File: config.mk
export PLATFORM = asap7
export DESIGN_NAME = id_ex_hazard_reg_flat
export DESIGN_NICKNAME = d
export VERILOG_FILES = /design/src/rtl/id_ex_hazard_reg_pkg.sv /design/src/rtl/id_ex_hazard_reg_if.sv /design/src/rtl/id_ex_hazard_reg_load_use_detect.sv /design/src/rtl/id_ex_hazard_reg.sv /design/src/flat_wrapper.sv
export SDC_FILE = /design/constraint.sdc
export NUM_CORES = 1
export LEC_CHECK = 0
export BUFFER_PORTS_ARGS = -buffer_cell BUFx2_ASAP7_75t_R
export CORE_UTILIZATION = 50
export CORNER = WC
export CTS_BUF_LIST = BUFx8_ASAP7_75t_R
export DETAILED_ROUTE_END_ITERATION = 16
export PLACE_DENSITY = 0.86
export SLEW_MARGIN = 20
export SYNTH_ARGS = -nofsm -noshare
export SYNTH_HDL_FRONTEND = slang
export SYNTH_SLANG_ARGS = --single-unit
File: constraint.sdc
# times in ps, capacitances in fF
create_clock -name clk -period 460 [get_ports clk]
set_input_delay 46 -clock clk [delete_from_list [all_inputs] [get_ports clk]]
set_output_delay 46 -clock clk [all_outputs]
set_load 5 [all_outputs]
File: src/rtl/id_ex_hazard_reg_pkg.sv
// Shared types/constants for the ID/EX register: defaults, FSM encoding, bubble control word.
// Pure declarations; no timing or flow control of its own.
package id_ex_hazard_reg_pkg;

    localparam int DATA_W_DEF = 16;
    localparam int REG_AW_DEF = 4;

    typedef enum logic {
        ST_RUN  = 1'b0,
        ST_HOLD = 1'b1
    } state_e;

    typedef struct packed {
        logic valid;
        logic regwrite;
        logic memread;
        logic memwrite;
    } ctrl_t;

    localparam ctrl_t BUBBLE_CTRL = 4'b0000;

    localparam logic [REG_AW_DEF-1:0] ZERO_REG = '0;

    function automatic logic [15:0] sat_inc16(input logic [15:0] v);
        return (v == 16'hFFFF) ? v : v + 16'd1;
    endfunction

endpackage

File: src/rtl/id_ex_hazard_reg_if.sv
// Decode-side and execute-side bundle of the ID/EX register; master = pipeline around it, slave = the register.
// Combinational signal bundle; stall/flush returned on the same interface.
interface id_ex_hazard_reg_if
    import id_ex_hazard_reg_pkg::*;
#(
    parameter int DATA_W = DATA_W_DEF,
    parameter int REG_AW = REG_AW_DEF
) ();

    logic              id_valid;
    logic [REG_AW-1:0] id_regrs;
    logic [REG_AW-1:0] id_regrt;
    logic [REG_AW-1:0] id_regdest;
    logic              id_rs_used;
    logic              id_rt_used;
    logic              id_regwrite;
    logic              id_memread;
    logic              id_memwrite;
    logic [DATA_W-1:0] id_rs_data;
    logic [DATA_W-1:0] id_rt_data;
    logic [DATA_W-1:0] id_imm;
    logic              ex_flush;
    logic              mem_busy;

    logic              id_ex_valid;
    logic              id_ex_regwrite;
    logic              id_ex_memread;
    logic              id_ex_memwrite;
    logic [REG_AW-1:0] id_ex_regrs;
    logic [REG_AW-1:0] id_ex_regrt;
    logic [REG_AW-1:0] id_ex_regdest;
    logic [DATA_W-1:0] id_ex_rs_data;
    logic [DATA_W-1:0] id_ex_rt_data;
    logic [DATA_W-1:0] id_ex_imm;
    logic              stall_if_id;
    logic              flush_if_id;

    modport master (
        output id_valid, id_regrs, id_regrt, id_regdest, id_rs_used, id_rt_used,
               id_regwrite, id_memread, id_memwrite, id_rs_data, id_rt_data, id_imm,
               ex_flush, mem_busy,
        input  id_ex_valid, id_ex_regwrite, id_ex_memread, id_ex_memwrite,
               id_ex_regrs, id_ex_regrt, id_ex_regdest,
               id_ex_rs_data, id_ex_rt_data, id_ex_imm,
               stall_if_id, flush_if_id
    );

    modport slave (
        input  id_valid, id_regrs, id_regrt, id_regdest, id_rs_used, id_rt_used,
               id_regwrite, id_memread, id_memwrite, id_rs_data, id_rt_data, id_imm,
               ex_flush, mem_busy,
        output id_ex_valid, id_ex_regwrite, id_ex_memread, id_ex_memwrite,
               id_ex_regrs, id_ex_regrt, id_ex_regdest,
               id_ex_rs_data, id_ex_rt_data, id_ex_imm,
               stall_if_id, flush_if_id
    );

endinterface

File: src/rtl/id_ex_hazard_reg_load_use_detect.sv
// Load-use detector: a load in EX whose destination is read by the instruction in ID.
// Purely combinational, zero latency; no flow control.
module load_use_detect
    import id_ex_hazard_reg_pkg::*;
#(
    parameter int REG_AW = REG_AW_DEF
) (
    input  logic              ex_valid,
    input  logic              ex_memread,
    input  logic [REG_AW-1:0] ex_regdest,
    input  logic              id_valid,
    input  logic              id_rs_used,
    input  logic              id_rt_used,
    input  logic [REG_AW-1:0] id_regrs,
    input  logic [REG_AW-1:0] id_regrt,
    output logic              lu
);

    logic rs_hit;
    logic rt_hit;

    always_comb begin
        rs_hit = id_rs_used & (id_regrs == ex_regdest);
        rt_hit = id_rt_used & (id_regrt == ex_regdest);
        // R0 is hardwired zero, so a load targeting it never creates a dependency.
        lu     = ex_valid & ex_memread & (ex_regdest != REG_AW'(ZERO_REG)) &
                 id_valid & (rs_hit | rt_hit);
    end

endmodule

File: src/rtl/id_ex_hazard_reg.sv
// ID/EX register with load-use stall, branch flush and memory freeze; 1-cycle id_* -> id_ex_* latency.
// mem_busy freezes ID/EX and stalls IF/ID; HAZ_PERF_CNT_EN adds saturating lu/flush/hold counters.
module id_ex_hazard_reg
    import id_ex_hazard_reg_pkg::*;
#(
    parameter int DATA_W = DATA_W_DEF,
    parameter int REG_AW = REG_AW_DEF
) (
    input  logic              clk,
    input  logic              rst,
    id_ex_hazard_reg_if.slave bus
`ifdef HAZ_PERF_CNT_EN
    ,
    output logic [15:0]       lu_stall_cnt,
    output logic [15:0]       flush_cnt,
    output logic [15:0]       hold_cnt
`endif
);

    typedef struct packed {
        ctrl_t             ctrl;
        logic [REG_AW-1:0] regrs;
        logic [REG_AW-1:0] regrt;
        logic [REG_AW-1:0] regdest;
        logic [DATA_W-1:0] rs_data;
        logic [DATA_W-1:0] rt_data;
        logic [DATA_W-1:0] imm;
    } idex_t;

    state_e state_q, state_d;
    logic   flush_pend_q, flush_pend_d;
    idex_t  idex_q, idex_d;

    logic   lu;
    logic   eff_flush;
    logic   lu_case;
    logic   flush_case;
    logic   stall_if_id;
    logic   flush_if_id;
    idex_t  bubble;
    idex_t  capture;

    load_use_detect #(.REG_AW(REG_AW)) u_lu (
        .ex_valid   (idex_q.ctrl.valid),
        .ex_memread (idex_q.ctrl.memread),
        .ex_regdest (idex_q.regdest),
        .id_valid   (bus.id_valid),
        .id_rs_used (bus.id_rs_used),
        .id_rt_used (bus.id_rt_used),
        .id_regrs   (bus.id_regrs),
        .id_regrt   (bus.id_regrt),
        .lu         (lu)
    );

    always_comb begin
        bubble       = '0;
        bubble.ctrl  = BUBBLE_CTRL;

        capture.ctrl.valid    = 1'b1;
        capture.ctrl.regwrite = bus.id_regwrite;
        capture.ctrl.memread  = bus.id_memread;
        capture.ctrl.memwrite = bus.id_memwrite;
        capture.regrs         = bus.id_regrs;
        capture.regrt         = bus.id_regrt;
        capture.regdest       = bus.id_regdest;
        capture.rs_data       = bus.id_rs_data;
        capture.rt_data       = bus.id_rt_data;
        capture.imm           = bus.id_imm;
    end

    always_comb begin
        state_d      = state_q;
        flush_pend_d = flush_pend_q;
        idex_d       = idex_q;
        stall_if_id  = 1'b0;
        flush_if_id  = 1'b0;
        lu_case      = 1'b0;
        flush_case   = 1'b0;

        // A flush seen while frozen is replayed on the release cycle.
        eff_flush = bus.ex_flush | ((state_q == ST_HOLD) & flush_pend_q);

        if (bus.mem_busy) begin
            stall_if_id  = 1'b1;
            flush_pend_d = flush_pend_q | bus.ex_flush;
            state_d      = ST_HOLD;
        end else begin
            state_d      = ST_RUN;
            flush_pend_d = 1'b0;
            if (eff_flush) begin
                idex_d      = bubble;
                flush_if_id = 1'b1;
                flush_case  = 1'b1;
            end else if (lu) begin
                idex_d      = bubble;
                stall_if_id = 1'b1;
                lu_case     = 1'b1;
            end else if (bus.id_valid) begin
                idex_d = capture;
            end else begin
                idex_d = bubble;
            end
        end
    end

    always_ff @(posedge clk) begin
        if (rst) begin
            state_q      <= ST_RUN;
            flush_pend_q <= 1'b0;
            idex_q       <= '0;
        end else begin
            state_q      <= state_d;
            flush_pend_q <= flush_pend_d;
            idex_q       <= idex_d;
        end
    end

    assign bus.id_ex_valid    = idex_q.ctrl.valid;
    assign bus.id_ex_regwrite = idex_q.ctrl.regwrite;
    assign bus.id_ex_memread  = idex_q.ctrl.memread;
    assign bus.id_ex_memwrite = idex_q.ctrl.memwrite;
    assign bus.id_ex_regrs    = idex_q.regrs;
    assign bus.id_ex_regrt    = idex_q.regrt;
    assign bus.id_ex_regdest  = idex_q.regdest;
    assign bus.id_ex_rs_data  = idex_q.rs_data;
    assign bus.id_ex_rt_data  = idex_q.rt_data;
    assign bus.id_ex_imm      = idex_q.imm;
    assign bus.stall_if_id    = stall_if_id;
    assign bus.flush_if_id    = flush_if_id;

`ifdef HAZ_PERF_CNT_EN
    logic [15:0] lu_stall_cnt_q, lu_stall_cnt_d;
    logic [15:0] flush_cnt_q, flush_cnt_d;
    logic [15:0] hold_cnt_q, hold_cnt_d;

    always_comb begin
        lu_stall_cnt_d = lu_stall_cnt_q;
        flush_cnt_d    = flush_cnt_q;
        hold_cnt_d     = hold_cnt_q;
        if (lu_case)             lu_stall_cnt_d = sat_inc16(lu_stall_cnt_q);
        if (flush_case)          flush_cnt_d    = sat_inc16(flush_cnt_q);
        if (state_q == ST_HOLD)  hold_cnt_d     = sat_inc16(hold_cnt_q);
    end

    always_ff @(posedge clk) begin
        if (rst) begin
            lu_stall_cnt_q <= '0;
            flush_cnt_q    <= '0;
            hold_cnt_q     <= '0;
        end else begin
            lu_stall_cnt_q <= lu_stall_cnt_d;
            flush_cnt_q    <= flush_cnt_d;
            hold_cnt_q     <= hold_cnt_d;
        end
    end

    assign lu_stall_cnt = lu_stall_cnt_q;
    assign flush_cnt    = flush_cnt_q;
    assign hold_cnt     = hold_cnt_q;
`endif

endmodule

File: src/flat_wrapper.sv
// flat-port wrapper written by rule: the top's interface ports become plain ports
module id_ex_hazard_reg_flat import id_ex_hazard_reg_pkg::*;
#(
    parameter int DATA_W = DATA_W_DEF,
    parameter int REG_AW = REG_AW_DEF
)
  (clk, rst, bus_id_valid, bus_id_regrs, bus_id_regrt, bus_id_regdest, bus_id_rs_used, bus_id_rt_used, bus_id_regwrite, bus_id_memread, bus_id_memwrite, bus_id_rs_data, bus_id_rt_data, bus_id_imm, bus_ex_flush, bus_mem_busy, bus_id_ex_valid, bus_id_ex_regwrite, bus_id_ex_memread, bus_id_ex_memwrite, bus_id_ex_regrs, bus_id_ex_regrt, bus_id_ex_regdest, bus_id_ex_rs_data, bus_id_ex_rt_data, bus_id_ex_imm, bus_stall_if_id, bus_flush_if_id);
  id_ex_hazard_reg_if #(.DATA_W(DATA_W), .REG_AW(REG_AW)) bus_i ();
  input  logic clk;
  input  logic rst;
  input wire logic [$bits(bus_i.id_valid)-1:0] bus_id_valid;
  input wire logic [$bits(bus_i.id_regrs)-1:0] bus_id_regrs;
  input wire logic [$bits(bus_i.id_regrt)-1:0] bus_id_regrt;
  input wire logic [$bits(bus_i.id_regdest)-1:0] bus_id_regdest;
  input wire logic [$bits(bus_i.id_rs_used)-1:0] bus_id_rs_used;
  input wire logic [$bits(bus_i.id_rt_used)-1:0] bus_id_rt_used;
  input wire logic [$bits(bus_i.id_regwrite)-1:0] bus_id_regwrite;
  input wire logic [$bits(bus_i.id_memread)-1:0] bus_id_memread;
  input wire logic [$bits(bus_i.id_memwrite)-1:0] bus_id_memwrite;
  input wire logic [$bits(bus_i.id_rs_data)-1:0] bus_id_rs_data;
  input wire logic [$bits(bus_i.id_rt_data)-1:0] bus_id_rt_data;
  input wire logic [$bits(bus_i.id_imm)-1:0] bus_id_imm;
  input wire logic [$bits(bus_i.ex_flush)-1:0] bus_ex_flush;
  input wire logic [$bits(bus_i.mem_busy)-1:0] bus_mem_busy;
  output wire logic [$bits(bus_i.id_ex_valid)-1:0] bus_id_ex_valid;
  output wire logic [$bits(bus_i.id_ex_regwrite)-1:0] bus_id_ex_regwrite;
  output wire logic [$bits(bus_i.id_ex_memread)-1:0] bus_id_ex_memread;
  output wire logic [$bits(bus_i.id_ex_memwrite)-1:0] bus_id_ex_memwrite;
  output wire logic [$bits(bus_i.id_ex_regrs)-1:0] bus_id_ex_regrs;
  output wire logic [$bits(bus_i.id_ex_regrt)-1:0] bus_id_ex_regrt;
  output wire logic [$bits(bus_i.id_ex_regdest)-1:0] bus_id_ex_regdest;
  output wire logic [$bits(bus_i.id_ex_rs_data)-1:0] bus_id_ex_rs_data;
  output wire logic [$bits(bus_i.id_ex_rt_data)-1:0] bus_id_ex_rt_data;
  output wire logic [$bits(bus_i.id_ex_imm)-1:0] bus_id_ex_imm;
  output wire logic [$bits(bus_i.stall_if_id)-1:0] bus_stall_if_id;
  output wire logic [$bits(bus_i.flush_if_id)-1:0] bus_flush_if_id;
  assign bus_i.id_valid = bus_id_valid;
  assign bus_i.id_regrs = bus_id_regrs;
  assign bus_i.id_regrt = bus_id_regrt;
  assign bus_i.id_regdest = bus_id_regdest;
  assign bus_i.id_rs_used = bus_id_rs_used;
  assign bus_i.id_rt_used = bus_id_rt_used;
  assign bus_i.id_regwrite = bus_id_regwrite;
  assign bus_i.id_memread = bus_id_memread;
  assign bus_i.id_memwrite = bus_id_memwrite;
  assign bus_i.id_rs_data = bus_id_rs_data;
  assign bus_i.id_rt_data = bus_id_rt_data;
  assign bus_i.id_imm = bus_id_imm;
  assign bus_i.ex_flush = bus_ex_flush;
  assign bus_i.mem_busy = bus_mem_busy;
  assign bus_id_ex_valid = bus_i.id_ex_valid;
  assign bus_id_ex_regwrite = bus_i.id_ex_regwrite;
  assign bus_id_ex_memread = bus_i.id_ex_memread;
  assign bus_id_ex_memwrite = bus_i.id_ex_memwrite;
  assign bus_id_ex_regrs = bus_i.id_ex_regrs;
  assign bus_id_ex_regrt = bus_i.id_ex_regrt;
  assign bus_id_ex_regdest = bus_i.id_ex_regdest;
  assign bus_id_ex_rs_data = bus_i.id_ex_rs_data;
  assign bus_id_ex_rt_data = bus_i.id_ex_rt_data;
  assign bus_id_ex_imm = bus_i.id_ex_imm;
  assign bus_stall_if_id = bus_i.stall_if_id;
  assign bus_flush_if_id = bus_i.flush_if_id;
  id_ex_hazard_reg #(.DATA_W(DATA_W), .REG_AW(REG_AW)) u_core (.clk(clk), .rst(rst), .bus(bus_i));
endmodule
==> flow_results.org, run 1 <==
** Floorplan
- In this run the standard cell core region covers 77.0 um^2.
- The die covers 121 um^2.
- Floorplan die width :: 11.0 um
- Starting density of the core :: 0.524
- Die Y :: 11.0 um
- Placement row count :: 32
- I/O pins :: 136

** Power and ir drop
- The completed layout was analyzed and its total power is 0.000283 W.
- For this design the total switching power over the nets is 0.0000678 W.
- The share of total power dissipated in combinational logic is 0.104.
- The share of total power dissipated in the clock network is 0.402.
- The share of total power dissipated in sequential elements is 0.494.
- VDD IR max :: 1610 uV
- Switch share :: 0.239
- Dividing total power by cell area gives a power density of 6020 mW/mm^2.
- Cell leakage power :: 606 nW
- Internal Power :: 0.000215 W

** Place
- Number of buffers inserted by port buffering :: 135
- GPL Wtd Cong :: 0.552
- Summed over all nets, the half-perimeter wirelength after detailed placement is 611 um.

** Detailed routing
- DRC errors left :: 0
- WL per Instance :: 1.77 um
- DRC marker count from the first detailed-route iteration :: 101
- TritonRoute pass-1 iters :: 4
- In the routed layout, each cell is associated on average with a via count of 6.34.
- Antenna Nets Post-Route :: 0
- Total detailed-routing wirelength :: 786 um
- Via count of the routed design :: 2823

** Cells and area
- Number of diodes :: 0
- Most frequent cells in the layout :: 139 x BUFx2_ASAP7_75t_R, 72 x INVx1_ASAP7_75t_R, 66 x DFFHQNx1_ASAP7_75t_R
- Counting the fill cells in the layout gives 402.
- Of the cells placed in the final design, the portion with a size suffix greater than 1 is 0.457.
- Area growth from synthesis to final layout :: 16.7%
- In the final design database the tool counted 446 nets.
- The library cell used most frequently in the layout, excluding fill and tap cells, is BUFx2_ASAP7_75t_R.

** CTS
- CTS Root Cell :: BUFx8_ASAP7_75t_R
- The longest clock path from root to sink contains 2 buffers.
- The H-tree was split into 3 levels.
- TritonCTS created 9 clock buffers.
- Number of hold buffers added after cts :: 0
- Clock Latency Late Sink :: 74 ps
- CTS saw 66 sinks.
- CTS tree :: built
- Clock-pin slew was measured on the worst setup and hold paths at 23 ps.

** Logic synthesis
- Mapped cell area :: 40.4 um^2
- The synthesized design spends more area on one cell type than any other, namely DFFHQNx1_ASAP7_75t_R.
- Sequential element share of the synthesized area :: 0.477
- Synthesis inferred 66 register bits.
- Synthesis produced a netlist whose cell count is 306.
- Syn Nets :: 376
- Count of cell types in the netlist :: 16
- Ys Warns :: 1
- The share of synthesized area in the top cell type comes to 0.477.
- Mean instance size in the synthesized netlist :: 0.132 um^2
- By area the synthesized netlist is led by DFFHQNx1_ASAP7_75t_R 48%, AO32x1_ASAP7_75t_R 18%, BUFx3_ASAP7_75t_R 11%.

** Timing
- Max Clock Skew :: 3.84 ps
- Period Utilization, post-route :: 0.989
- Headroom to the max-slew limit came out at 0.618.
- Maximum clock rate :: 2200 MHz
- The count of endpoints failing hold in the final timing report was 0.
- At the pin with the least slew margin, the transition time is 122 ps.
- Setup violations remaining at the end of the flow were counted as 0.
- The clock period could shrink to 455 ps.
- Slew Viols, Final :: 0
- Setup repair after global routing missed its margin :: true
- Adding up every negative setup slack in the final design gives 0 ps.

** Worst hold path
- Class of the tightest hold or removal check :: in2reg
- Number of stages on the worst hold path :: 2

** Critical path
- Cell count along the critical path :: 5
- Critical path capture point type :: output port
- In this design, the stage delay of the slowest critical-path cell is 97 ps.
- The endpoint identified for the worst register-to-register timing path is u_core.bus.id_ex_valid$_SDFFE_PP0N_.
- At the worst endpoint, the required time is 414 ps.
- The kind of cell with the highest combined delay along the critical path is flip-flops.
- The critical path is of the reg2out type.
- Combined buffer and inverter count along the critical path :: 1
- For flop-to-flop paths, the worst setup slack is 11 ps.
- Maximum net fanout on the critical path :: 4
- List of cells traversed by the critical path :: XNOR2x2, OR5x1, AO21x2, OAI21x1, BUFx3
- Cell count of the worst reg-to-reg path :: 6
- Slowest stage cell, crit path :: DFFHQNx1_ASAP7_75t_R
- In this run the critical register-to-register path is launched from u_core.bus.id_ex_regdest[0]$_SDFFE_PP0N_.
- Critical path origin :: u_core.bus.id_ex_regdest[0]$_SDFFE_PP0N_
- STA classifies the critical path startpoint as a register.
- CP Data Arrival Time :: 409 ps
- Capture point of the worst path :: bus_stall_if_id

** Job
- The tool flagged a number of max-cap violations equal to 0.

** Global route
- The first global-routing pass estimated 1240 um of wire.
- The total overflow left after global routing is 0.
- Entering global routing, the biggest net connects 37 pins.
- The number of global-route vias before repair came to 2676.
- Overall Global Routing Usage :: 0.0795

** Status
- Result of the run :: completed
## worst register-to-register path: cells and delay by family (launching register included)
family          cells  stage delay (ps)
compound gates      2              101
buf+inv             2              110
xor+xnor            1               64
simple gates        1               71
flops               1               97
## cells by family after synthesis
family                 Yosys count  share of synthesized area
AND/OR/NAND/NOR                  7                     0.0184
buffers and inverters          157                      0.278
XOR/XNOR                         8                     0.0318
AO/OA/AOI/OAI                   68                      0.195
flip-flops                      66                      0.477
## synth_stat cells, drive strengths merged
| library cell | instances |
|---|---|
| BUF | 85 |
| OR5 | 2 |
| DFFHQN | 66 |
| AND4 | 2 |
| OA21 | 2 |
| AND2 | 1 |
| AO21 | 1 |
| NOR2 | 1 |
| XNOR2 | 8 |
| OR4 | 1 |
| OAI21 | 1 |
| AO32 | 64 |
| INV | 72 |
## state kept, by name (all words and copies together), names as in the netlist
register / cells
u_core.bus.id_ex_imm: 16
u_core.bus.id_ex_memread: 1
u_core.bus.id_ex_memwrite: 1
u_core.bus.id_ex_regdest: 4
u_core.bus.id_ex_regrs: 4
u_core.bus.id_ex_regrt: 4
u_core.bus.id_ex_regwrite: 1
u_core.bus.id_ex_rs_data: 16
u_core.bus.id_ex_rt_data: 16
u_core.bus.id_ex_valid: 1
u_core.flush_pend_q: 1
u_core.state_q: 1
## power by group through the flow
stage                     Combinational [W]  Clock [W]  Sequential (W)
final                             0.0000296   0.000114        0.000140
after global routing              0.0000309   0.000120        0.000140
after CTS                         0.0000297   0.000115        0.000140
after detailed placement          0.0000295          0        0.000144
after global placement            0.0000293          0        0.000144
after floorplan                   0.0000208          0        0.000144
## worst min-delay path by stage
stage	slack (ps)	start	to
after detailed placement	88	bus_id_imm[14]	u_core.bus.id_ex_imm[14]$_SDFFE_PP0N_
after global routing	4	bus_id_imm[14]	u_core.bus.id_ex_imm[14]$_SDFFE_PP0N_
after floorplan	63	bus_ex_flush	u_core.flush_pend_q$_SDFF_PP0_
final	6	bus_id_rt_data[4]	u_core.bus.id_ex_rt_data[4]$_SDFFE_PP0N_
after global placement	88	bus_id_rs_data[3]	u_core.bus.id_ex_rs_data[3]$_SDFFE_PP0N_
after CTS	6	bus_id_rt_data[4]	u_core.bus.id_ex_rt_data[4]$_SDFFE_PP0N_
## metrics by stage
| stage | util | cells | hold WS, ps | setup slack (ps) | area [um^2] |
|---|---|---|---|---|---|
| global route | 0.612 | 445 | 3.79 | -5.57 | 47.1 |
| finish | 0.612 | 445 | 6.48 | 4.89 | 47.1 |
| global placement | 0.580 | 426 | 87.5 | 43.8 | 44.6 |
| floorplan | - | 306 | 63.3 | 52.5 | 40.4 |
| detailed placement | 0.580 | 426 | 87.9 | 39.9 | 44.6 |
| CTS | 0.611 | 444 | 5.91 | 1.65 | 47.0 |
## layer usage
layer  wire [um]  vias up  track usage
M1             -     1112            -
M2           289     1397        0.173
M3           313      246        0.128
M4           119       68       0.0482
M5            64        0       0.0494
M6             0        0            0
M7             0        -            0
## cell type report
class                   instances  area [um^2]  area share
clock buffers                  10         1.75      0.0371
flip-flops and latches         66         19.2       0.409
inverters                      72         3.15      0.0669
well taps                      64         1.87      0.0396
repair buffers                144         10.7       0.227
clock inverters                 6        0.496      0.0105
multi-input cells              83         9.91       0.210
## what timing repair did
item,in CTS,in global routing
setup buffers,2,1
pin swaps,1,4
resized for setup,1,0
endpoints found under the setup margin,1,19
(Power assumes the default switching activity.)
==> inputs of run 2 (changes only) <==
--- a/config.mk
+++ b/config.mk
@@ -5,12 +5,14 @@
 export SDC_FILE = /design/constraint.sdc
 export NUM_CORES = 1
 export LEC_CHECK = 0
-export BUFFER_PORTS_ARGS = -buffer_cell BUFx2_ASAP7_75t_R
-export CORE_UTILIZATION = 50
+export CELL_PAD_IN_SITES_DETAIL_PLACEMENT = 1
+export CELL_PAD_IN_SITES_GLOBAL_PLACEMENT = 1
+export CORE_UTILIZATION = 48
 export CORNER = WC
 export CTS_BUF_LIST = BUFx8_ASAP7_75t_R
 export DETAILED_ROUTE_END_ITERATION = 16
-export PLACE_DENSITY = 0.86
+export DONT_BUFFER_PORTS = 1
+export PLACE_DENSITY = 0.85
 export SLEW_MARGIN = 20
 export SYNTH_ARGS = -nofsm -noshare
 export SYNTH_HDL_FRONTEND = slang
==> run 2 against run 1 <==
Against the previous run:
- final area is 12% lower
- combinational power is 14% lower
- setup slack worse by 0.29 ps
- global-route usage is 0.53 points higher
- first-iteration DRC count is 16% lower
- die area is 3.4% higher
- non-clock buffer count is 73 lower
- sequential power hardly changed
- largest power group unchanged
- worst hold slack worse by 3.8 ps
- cell count is 16% lower
- critical path depth stayed put
==> flow_results.org, run 2 (same netlist as run 1, synthesis figures left out) <==
** Timing
- The setup slack after layout is 4.60 ps (was 4.89 ps).
- Final Critical Period :: 455 ps (about the same)
- Final hold vios :: 0 (unchanged)
- Setup repair after global routing missed its margin: true (unchanged).
- Max-slew headroom :: 0.493 (was 0.618)
- The slew of the pin with the lowest slew margin is 162 ps (was 122 ps).
- Final count of negative-setup-slack endpoints :: 0 (unchanged)
- Maximum clock rate :: 2200 MHz (about the same)
- Period Utilization, post-route :: 0.990 (was 0.989)
- Slew Viols, Final :: 0 (unchanged)
- Max Clock Skew :: 3.98 ps (was 3.84 ps)

** Floorplan
- Die Y :: 11.2 um (was 11.0 um)
- Starting density of the core :: 0.497 (was 0.524)
- The die area is 125 um^2 (was 121 um^2).
- Placement row count :: 33 (was 32)
- Floorplan die width :: 11.2 um (was 11.0 um)
- Floorplan Core Area :: 81.3 um^2 (was 77.0 um^2)
- The boundary pin count came to 136 (unchanged).

** CTS
- The source-to-sink clock delay at the later pin of the worst-skew pair is 73 ps (was 74 ps).
- Largest buffer count on any clock path :: 2 (unchanged)
- CTS H-tree lvls :: 3 (unchanged)
- The clock tree from TritonCTS was built (unchanged).
- Clock slew at reported path FFs :: 20 ps (was 23 ps)
- The CTS sink count was 66 (unchanged).
- CTS Root Cell :: BUFx8_ASAP7_75t_R (unchanged)
- The total CTS buffers came to 9 (unchanged).

** Critical path
- The type of the worst setup path is reg2out (unchanged).
- Maximum net fanout on the critical path :: 4 (unchanged)
- The kind of launch point of the worst setup path is a register (unchanged).
- The worst stage delay on the critical path came to 98 ps (was 97 ps).
- List of cells traversed by the critical path: XNOR2x2, OR5x1, AO21x2, OAI21x1, BUFx6f (was XNOR2x2, OR5x1, AO21x2, OAI21x1, BUFx3).
- The start of the worst register-to-register path is u_core.bus.id_ex_regdest[0]$_SDFFE_PP0N_ (unchanged).
- The highest-delay cell along the critical path was DFFHQNx1_ASAP7_75t_R (unchanged).
- The depth of the most critical reg-to-reg path is 5 (was 6).
- Critical path capture point type :: output port (unchanged)
- CP Data Arrival Time :: 409 ps (about the same)
- The required time of the critical path came to 414 ps (about the same).
- The reg-to-reg setup timing slack came to 47 ps (was 11 ps).
- Crit Reg-Reg Endpoint :: u_core.bus.id_ex_rt_data[9]$_SDFFE_PP0N_ (was u_core.bus.id_ex_valid$_SDFFE_PP0N_)

** Worst hold path
- Endpoint of the worst hold-timing path :: u_core.bus.id_ex_valid$_SDFFE_PP0N_ (was u_core.bus.id_ex_rt_data[4]$_SDFFE_PP0N_)
- Hold Crit Start :: rst (was bus_id_rt_data[4])
- The worst hold-check path type is in2reg (unchanged).
- The number of stages on the worst hold path came to 2 (unchanged).

** Place
- Total placed instance area :: 34.8 um^2 (was 44.6 um^2)
- DP Cell Count :: 292 (was 426)
- Number of buffers inserted by port buffering :: 0 (was 135)
- Final HPWL from detailed placement :: 556 um (was 611 um)
- GPL Wtd Cong :: 0.552 (about the same)
- The pre-CTS setup slack was 53.9 ps (was 39.9 ps).

** Detailed routing
- TritonRoute pass-1 iters :: 4 (unchanged)
- Total detailed-routing wirelength :: 875 um (was 786 um)
- WL per Instance :: 2.35 um (was 1.77 um)
- The highest signal layer in the routed design was M5 (unchanged).
- Via count of the routed design :: 2581 (was 2823)
- The via density per instance came to 6.92 (was 6.34).
- The routed length on M3 came to 414 um (was 313 um).
- Antenna Nets Post-Route :: 0 (unchanged)
- The number of DRC violations after detailed-routing iteration 0 came to 85 (was 101).
- DRT M2 WL :: 239 um (was 289 um)
- Amount of wire on M4 after detailed routing :: 132 um (was 119 um)
- The DRC violations left came to 0 (unchanged).

** Cells and area
- NumNets Final :: 373 (was 446)
- The post-layout utilization of the core was 0.512 (was 0.612).
- The number of antenna diodes is 0 (unchanged).
- Commonest non-fill, non-tap cell in the layout :: INVx1_ASAP7_75t_R (was BUFx2_ASAP7_75t_R)
- Most frequent cells in the layout :: 74 x INVx1_ASAP7_75t_R, 66 x BUFx2_ASAP7_75t_R, 66 x DFFHQNx1_ASAP7_75t_R (was 139 x BUFx2_ASAP7_75t_R, 72 x INVx1_ASAP7_75t_R, 66 x DFFHQNx1_ASAP7_75t_R)
- Post-Layout Inst Area :: 41.7 um^2 (was 47.1 um^2)
- The signed area change from the synthesized netlist to the final layout is 3.18% (was 16.7%).
- The post-route non-filler standard cell count was 373 (was 445).
- Filler instances :: 531 (was 402)
- The fraction of layout cells with a size suffix above 1 is 0.319 (was 0.457).

** Global route
- The largest net degree at the start of global routing was 65 (was 37).
- The first-pass GRT wire length came to 1300 um (was 1240 um).
- The overflow left after global routing came to 0 (unchanged).
- Via count of the first global-routing pass :: 2589 (was 2676)
- The overall track demand over capacity in global routing is 0.0848 (was 0.0795).

** Power and ir drop
- Cell leakage power :: 459 nW (was 606 nW)
- VDD IR max :: 1560 uV (was 1610 uV)
- The power after layout was 0.000271 W (was 0.000283 W).
- Power density normalized to cell area :: 6510 mW/mm^2 (was 6020 mW/mm^2)

** Status
- Result of the run: completed (unchanged).

** Job
- Max-capacitance violation count :: 0 (unchanged)
[run 2: cell count changes in the layout (fill, tap and decap cells not counted)]
cell | before | now
INVx1_ASAP7_75t_R | 72 | 74
BUFx3_ASAP7_75t_R | 3 | 2
INVx5_ASAP7_75t_R | 2 | 0
BUFx2_ASAP7_75t_R | 139 | 66
INVx3_ASAP7_75t_R | 4 | 1
INVx2_ASAP7_75t_R | 0 | 2
BUFx5_ASAP7_75t_R | 0 | 1
[run 2: worst max path at each step]
stage / from / to / slack, ps / cells past startpoint
3_3_place_gp: u_core.bus.id_ex_regdest[3]$_SDFFE_PP0N_ / u_core.bus.id_ex_rs_data[1]$_SDFFE_PP0N_ / 62 / 5
6_report: u_core.bus.id_ex_regdest[0]$_SDFFE_PP0N_ / bus_stall_if_id / 5 / 5
2_1_floorplan: u_core.bus.id_ex_regdest[0]$_SDFFE_PP0N_ / u_core.bus.id_ex_regdest[3]$_SDFFE_PP0N_ / 52 / 7
4_1_cts: u_core.bus.id_ex_regdest[2]$_SDFFE_PP0N_ / bus_stall_if_id / 1 / 5
5_1_grt: u_core.bus.id_ex_regdest[0]$_SDFFE_PP0N_ / bus_stall_if_id / -6 / 5
3_5_place_dp: u_core.bus.id_ex_regdest[2]$_SDFFE_PP0N_ / u_core.bus.id_ex_rs_data[13]$_SDFFE_PP0N_ / 54 / 5
[run 2: critical path, delay by kind of cell (launching register included)]
kind	cells	cell delay, ps
DFF	1	98
and+or+nand+nor	1	71
AOI/OAI and AO/OA	2	70
xor gates and xnor gates	1	63
buffers and inverters	1	32
[run 2: metal layers]
| metal | GRT usage | vias to the layer above |
|---|---|---|
| M7 | 0 | - |
| M5 | 0.0448 | 0 |
| M6 | 0 | 0 |
| M3 | 0.179 | 238 |
| M1 | - | 965 |
| M2 | 0.132 | 1291 |
| M4 | 0.0620 | 87 |
[run 2: where the power goes]
group | switching [W] | internal (W) | leakage (nW)
combinational | 0.0000141 | 0.0000111 | 253
clock | 0.0000459 | 0.0000596 | 36.2
sequential | 0.00000122 | 0.000139 | 170
[run 2: timing repair]
action                                  in CTS  in global routing
hold buffers                                65                  0
resized for setup                            0                  0
setup buffers                                0                  1
endpoints found under the setup margin       0                  1
endpoints found under the hold margin       65                  0
[run 2: area by class of cell]
cell class	count	area, um^2	share of cell area
Clock buffer	10	1.75	0.0420
Clock inverter	5	0.277	0.00665
Inverter	72	3.15	0.0756
Multi-Input combinational cell	83	9.91	0.238
Sequential cell	66	19.2	0.462
Tap cell	66	1.92	0.0462
Timing Repair Buffer	71	5.39	0.130
[run 2: metrics by stage]
step	TNS, ps	hold slack, ps
2_1_floorplan	0	63.3
3_3_place_gp	0	62.1
3_5_place_dp	0	62.4
4_1_cts	0	2.02
5_1_grt	-6.01	2.21
6_report	0	2.68
==> inputs of run 3 (changes only) <==
--- a/config.mk
+++ b/config.mk
@@ -7,6 +7,7 @@
 export LEC_CHECK = 0
 export CELL_PAD_IN_SITES_DETAIL_PLACEMENT = 1
 export CELL_PAD_IN_SITES_GLOBAL_PLACEMENT = 1
+export CORE_ASPECT_RATIO = 1.5
 export CORE_UTILIZATION = 48
 export CORNER = WC
 export CTS_BUF_LIST = BUFx8_ASAP7_75t_R
==> run 3 against run 2 <==
Against the previous run:
- non-clock buffer count grew 5
- worst hold slack gained 5.9 ps
- cell count grew 5.6%
- highest routed layer unchanged
==> flow_results.org, run 3 (same netlist as run 1, synthesis figures left out) <==
** Floorplan
- The initial cell density of the core was 0.489 (was 0.497).
- Floorplan die width :: 9.49 um (was 11.2 um)
- Die area :: 126 um^2 (was 125 um^2)
- Floorplan Core Area :: 82.5 um^2 (was 81.3 um^2)
- The die outline height is 13.2 um (was 11.2 um).
- Placement row count :: 41 (was 33)
- The boundary pin count was 136 (unchanged).

** CTS
- Clock Latency Late Sink :: 73 ps (about the same)
- Clock slew at reported path FFs :: 21 ps (was 20 ps)
- The root cell of the clock tree was BUFx8_ASAP7_75t_R (unchanged).
- The depth of the CTS H-tree is 3 (unchanged).
- CTS tree :: built (unchanged)
- Clock buffer count from CTS :: 9 (unchanged)
- Largest buffer count on any clock path :: 2 (unchanged)
- Cells resized by post-CTS repair :: 0 (unchanged)
- TritonCTS sink count :: 66 (unchanged)

** Critical path
- Crit Reg-Reg Endpoint :: u_core.bus.id_ex_imm[3]$_SDFFE_PP0N_ (was u_core.bus.id_ex_rt_data[9]$_SDFFE_PP0N_)
- The kind of launch point of the worst setup path is a register (unchanged).
- Cell count of the worst reg-to-reg path :: 6 (was 5)
- Reg2reg start :: u_core.bus.id_ex_regdest[3]$_SDFFE_PP0N_ (was u_core.bus.id_ex_regdest[0]$_SDFFE_PP0N_)
- The category of the worst setup path capture point was a register (was output port).
- The type of the worst setup path was reg2reg (was reg2out).
- The endpoint arrival time on the critical path came to 521 ps (was 409 ps).
- Internal reg-to-reg setup slack :: 5 ps (was 47 ps)
- The peak fanout along the critical path came to 29 (was 4).
- The required time of the critical path was 526 ps (was 414 ps).

** Cells and area
- Number of diodes :: 0 (unchanged)
- NumNets Final :: 378 (was 373)
- The signed area change from the synthesized netlist to the final layout was 6.18% (was 3.18%).
- Fraction of final layout cells with drive strength greater than 1 :: 0.337 (was 0.319)
- Most frequent cells in the layout: 72 x INVx1_ASAP7_75t_R, 72 x BUFx2_ASAP7_75t_R, 66 x DFFHQNx1_ASAP7_75t_R (was 74 x INVx1_ASAP7_75t_R, 66 x BUFx2_ASAP7_75t_R, 66 x DFFHQNx1_ASAP7_75t_R).

** Timing
- Period Utilization, post-route :: 0.989 (was 0.990)
- The worst clock skew came to 3.72 ps (was 3.98 ps).
- Final Critical Period :: 455 ps (about the same)
- Setup TNS after final layout :: 0 ps (unchanged)
- Final count of negative-setup-slack endpoints :: 0 (unchanged)
- Maximum clock rate :: 2200 MHz (about the same)
- Setup repair after global routing missed its margin :: true (unchanged)
- Final hold vios :: 0 (unchanged)
- The slew of the pin with the lowest slew margin came to 159 ps (was 162 ps).
- Worst setup margin :: 4.96 ps (was 4.60 ps)
- The final count of pins violating max slew was 0 (unchanged).
- The remaining max-slew budget at the tightest pin was 0.504 (was 0.493).

** Power and ir drop
- Power density normalized to cell area :: 6660 mW/mm^2 (was 6510 mW/mm^2)
- Cell leakage power :: 474 nW (was 459 nW)
- Power consumption :: 0.000286 W (was 0.000271 W)
- The peak supply drop came to 2190 uV (was 1560 uV).

** Detailed routing
- DRC errors left :: 0 (unchanged)
- WL per Instance :: 2.11 um (was 2.35 um)
- The routed length on M3 is 396 um (was 414 um).
- The highest signal layer in the routed design is M5 (unchanged).
- TritonRoute pass-1 iters :: 2 (was 4)
- Amount of wire on M4 after detailed routing :: 110 um (was 132 um)
- DR vias/cell :: 6.62 (was 6.92)
- DRC marker count from the first detailed-route iteration :: 90 (was 85)
- The final antenna-violating net count was 0 (unchanged).
- Total detailed-routing wirelength :: 831 um (was 875 um)
- The post-route M2 wirelength is 236 um (was 239 um).
- The total number of vias is 2607 (was 2581).

** Worst hold path
- The hold path endpoint is u_core.bus.id_ex_rt_data[15]$_SDFFE_PP0N_ (was u_core.bus.id_ex_valid$_SDFFE_PP0N_).
- Hold Crit Start :: bus_id_rt_data[15] (was rst)
- The number of stages on the worst hold path came to 2 (unchanged).
- The worst hold-check path type is in2reg (unchanged).

** Global route
- The overall track demand over capacity in global routing is 0.0824 (was 0.0848).
- Largest net degree at the start of global routing :: 35 (was 65)
- The number of global-route vias before repair came to 2639 (was 2589).
- The overflow left after global routing is 0 (unchanged).
- Wire length of the first global-routing pass :: 1270 um (was 1300 um)

** Place
- The weighted congestion reported at the end of routability-driven placement came to 0.519 (was 0.552).
- The pre-CTS setup slack is 37.9 ps (was 53.9 ps).
- Final HPWL from detailed placement :: 560 um (was 556 um)
- Number of buffers inserted by port buffering :: 0 (unchanged)

** Status
- Result of the run :: completed (unchanged)

** Job
- Max-capacitance violation count :: 0 (unchanged)
==> run 3: cell types whose count changed in the layout (fill, tap and decap cells not counted), sizes merged <==
| cell | delta |
|---|---|
| INV | -3 |
| BUF | +8 |
==> run 3: final cells by class <==
cell class                      instances  area, um^2
Fill cell                             551        39.6
Sequential cell                        66        19.2
Multi-Input combinational cell         83        9.91
Timing Repair Buffer                   76        5.77
Inverter                               72        3.15
Tap cell                               82        2.39
Clock buffer                           13        2.27
Clock inverter                          2       0.117
==> run 3: worst max path at each step <==
stage                                                   startpoint  depth (start not counted)  slack (ps)                                  endpoint
final                     u_core.bus.id_ex_regdest[3]$_SDFFE_PP0N_                          6           5      u_core.bus.id_ex_imm[3]$_SDFFE_PP0N_
after global routing      u_core.bus.id_ex_regdest[3]$_SDFFE_PP0N_                          5         -12                           bus_stall_if_id
after CTS                 u_core.bus.id_ex_regdest[3]$_SDFFE_PP0N_                          5         0.6                           bus_stall_if_id
after floorplan           u_core.bus.id_ex_regdest[0]$_SDFFE_PP0N_                          7          52  u_core.bus.id_ex_regdest[3]$_SDFFE_PP0N_
after detailed placement  u_core.bus.id_ex_regdest[3]$_SDFFE_PP0N_                          5          38  u_core.bus.id_ex_regdest[0]$_SDFFE_PP0N_
after global placement    u_core.bus.id_ex_regdest[3]$_SDFFE_PP0N_                          5          42      u_core.bus.id_ex_imm[3]$_SDFFE_PP0N_
==> run 3: repair_timing <==
item	in CTS	in global routing
hold buffers	65	1
pin swaps	4	0
setup buffers	3	0
hold endpoints to repair	65	1
endpoints found under the setup margin	1	19
==> run 3: critical path, cell delays in order, from the launching register on <==
cell and delay [ps]:
DFFHQNx1_ASAP7_75t_R 99, XNOR2x2_ASAP7_75t_R 64, OR5x1_ASAP7_75t_R 72, AO21x2_ASAP7_75t_R 43
BUFx2_ASAP7_75t_R 55, BUFx6f_ASAP7_75t_R 49, AO32x1_ASAP7_75t_R 54
==> run 3: metal layers <==
layer	global-route usage	up-vias
M3	0.166	210
M6	0	0
M5	0.0560	0
M4	0.0473	94
M7	0	-
M2	0.137	1328
M1	-	975
==> run 3: power by group <==
group          internal, W  switching, W
registers         0.000139    0.00000120
logic            0.0000111     0.0000141
clock network    0.0000753     0.0000447
total             0.000225     0.0000600
==> run 3: through the flow <==
step,instances,area [um^2],utilization,hold slack (ps)
global route,394,42.9,0.520,4.55
floorplan,306,40.4,-,63.3
finish,394,42.9,0.520,8.61
CTS,393,42.8,0.519,0.0512
detailed placement,310,35.4,0.430,62.4
global placement,310,35.4,0.430,62.0
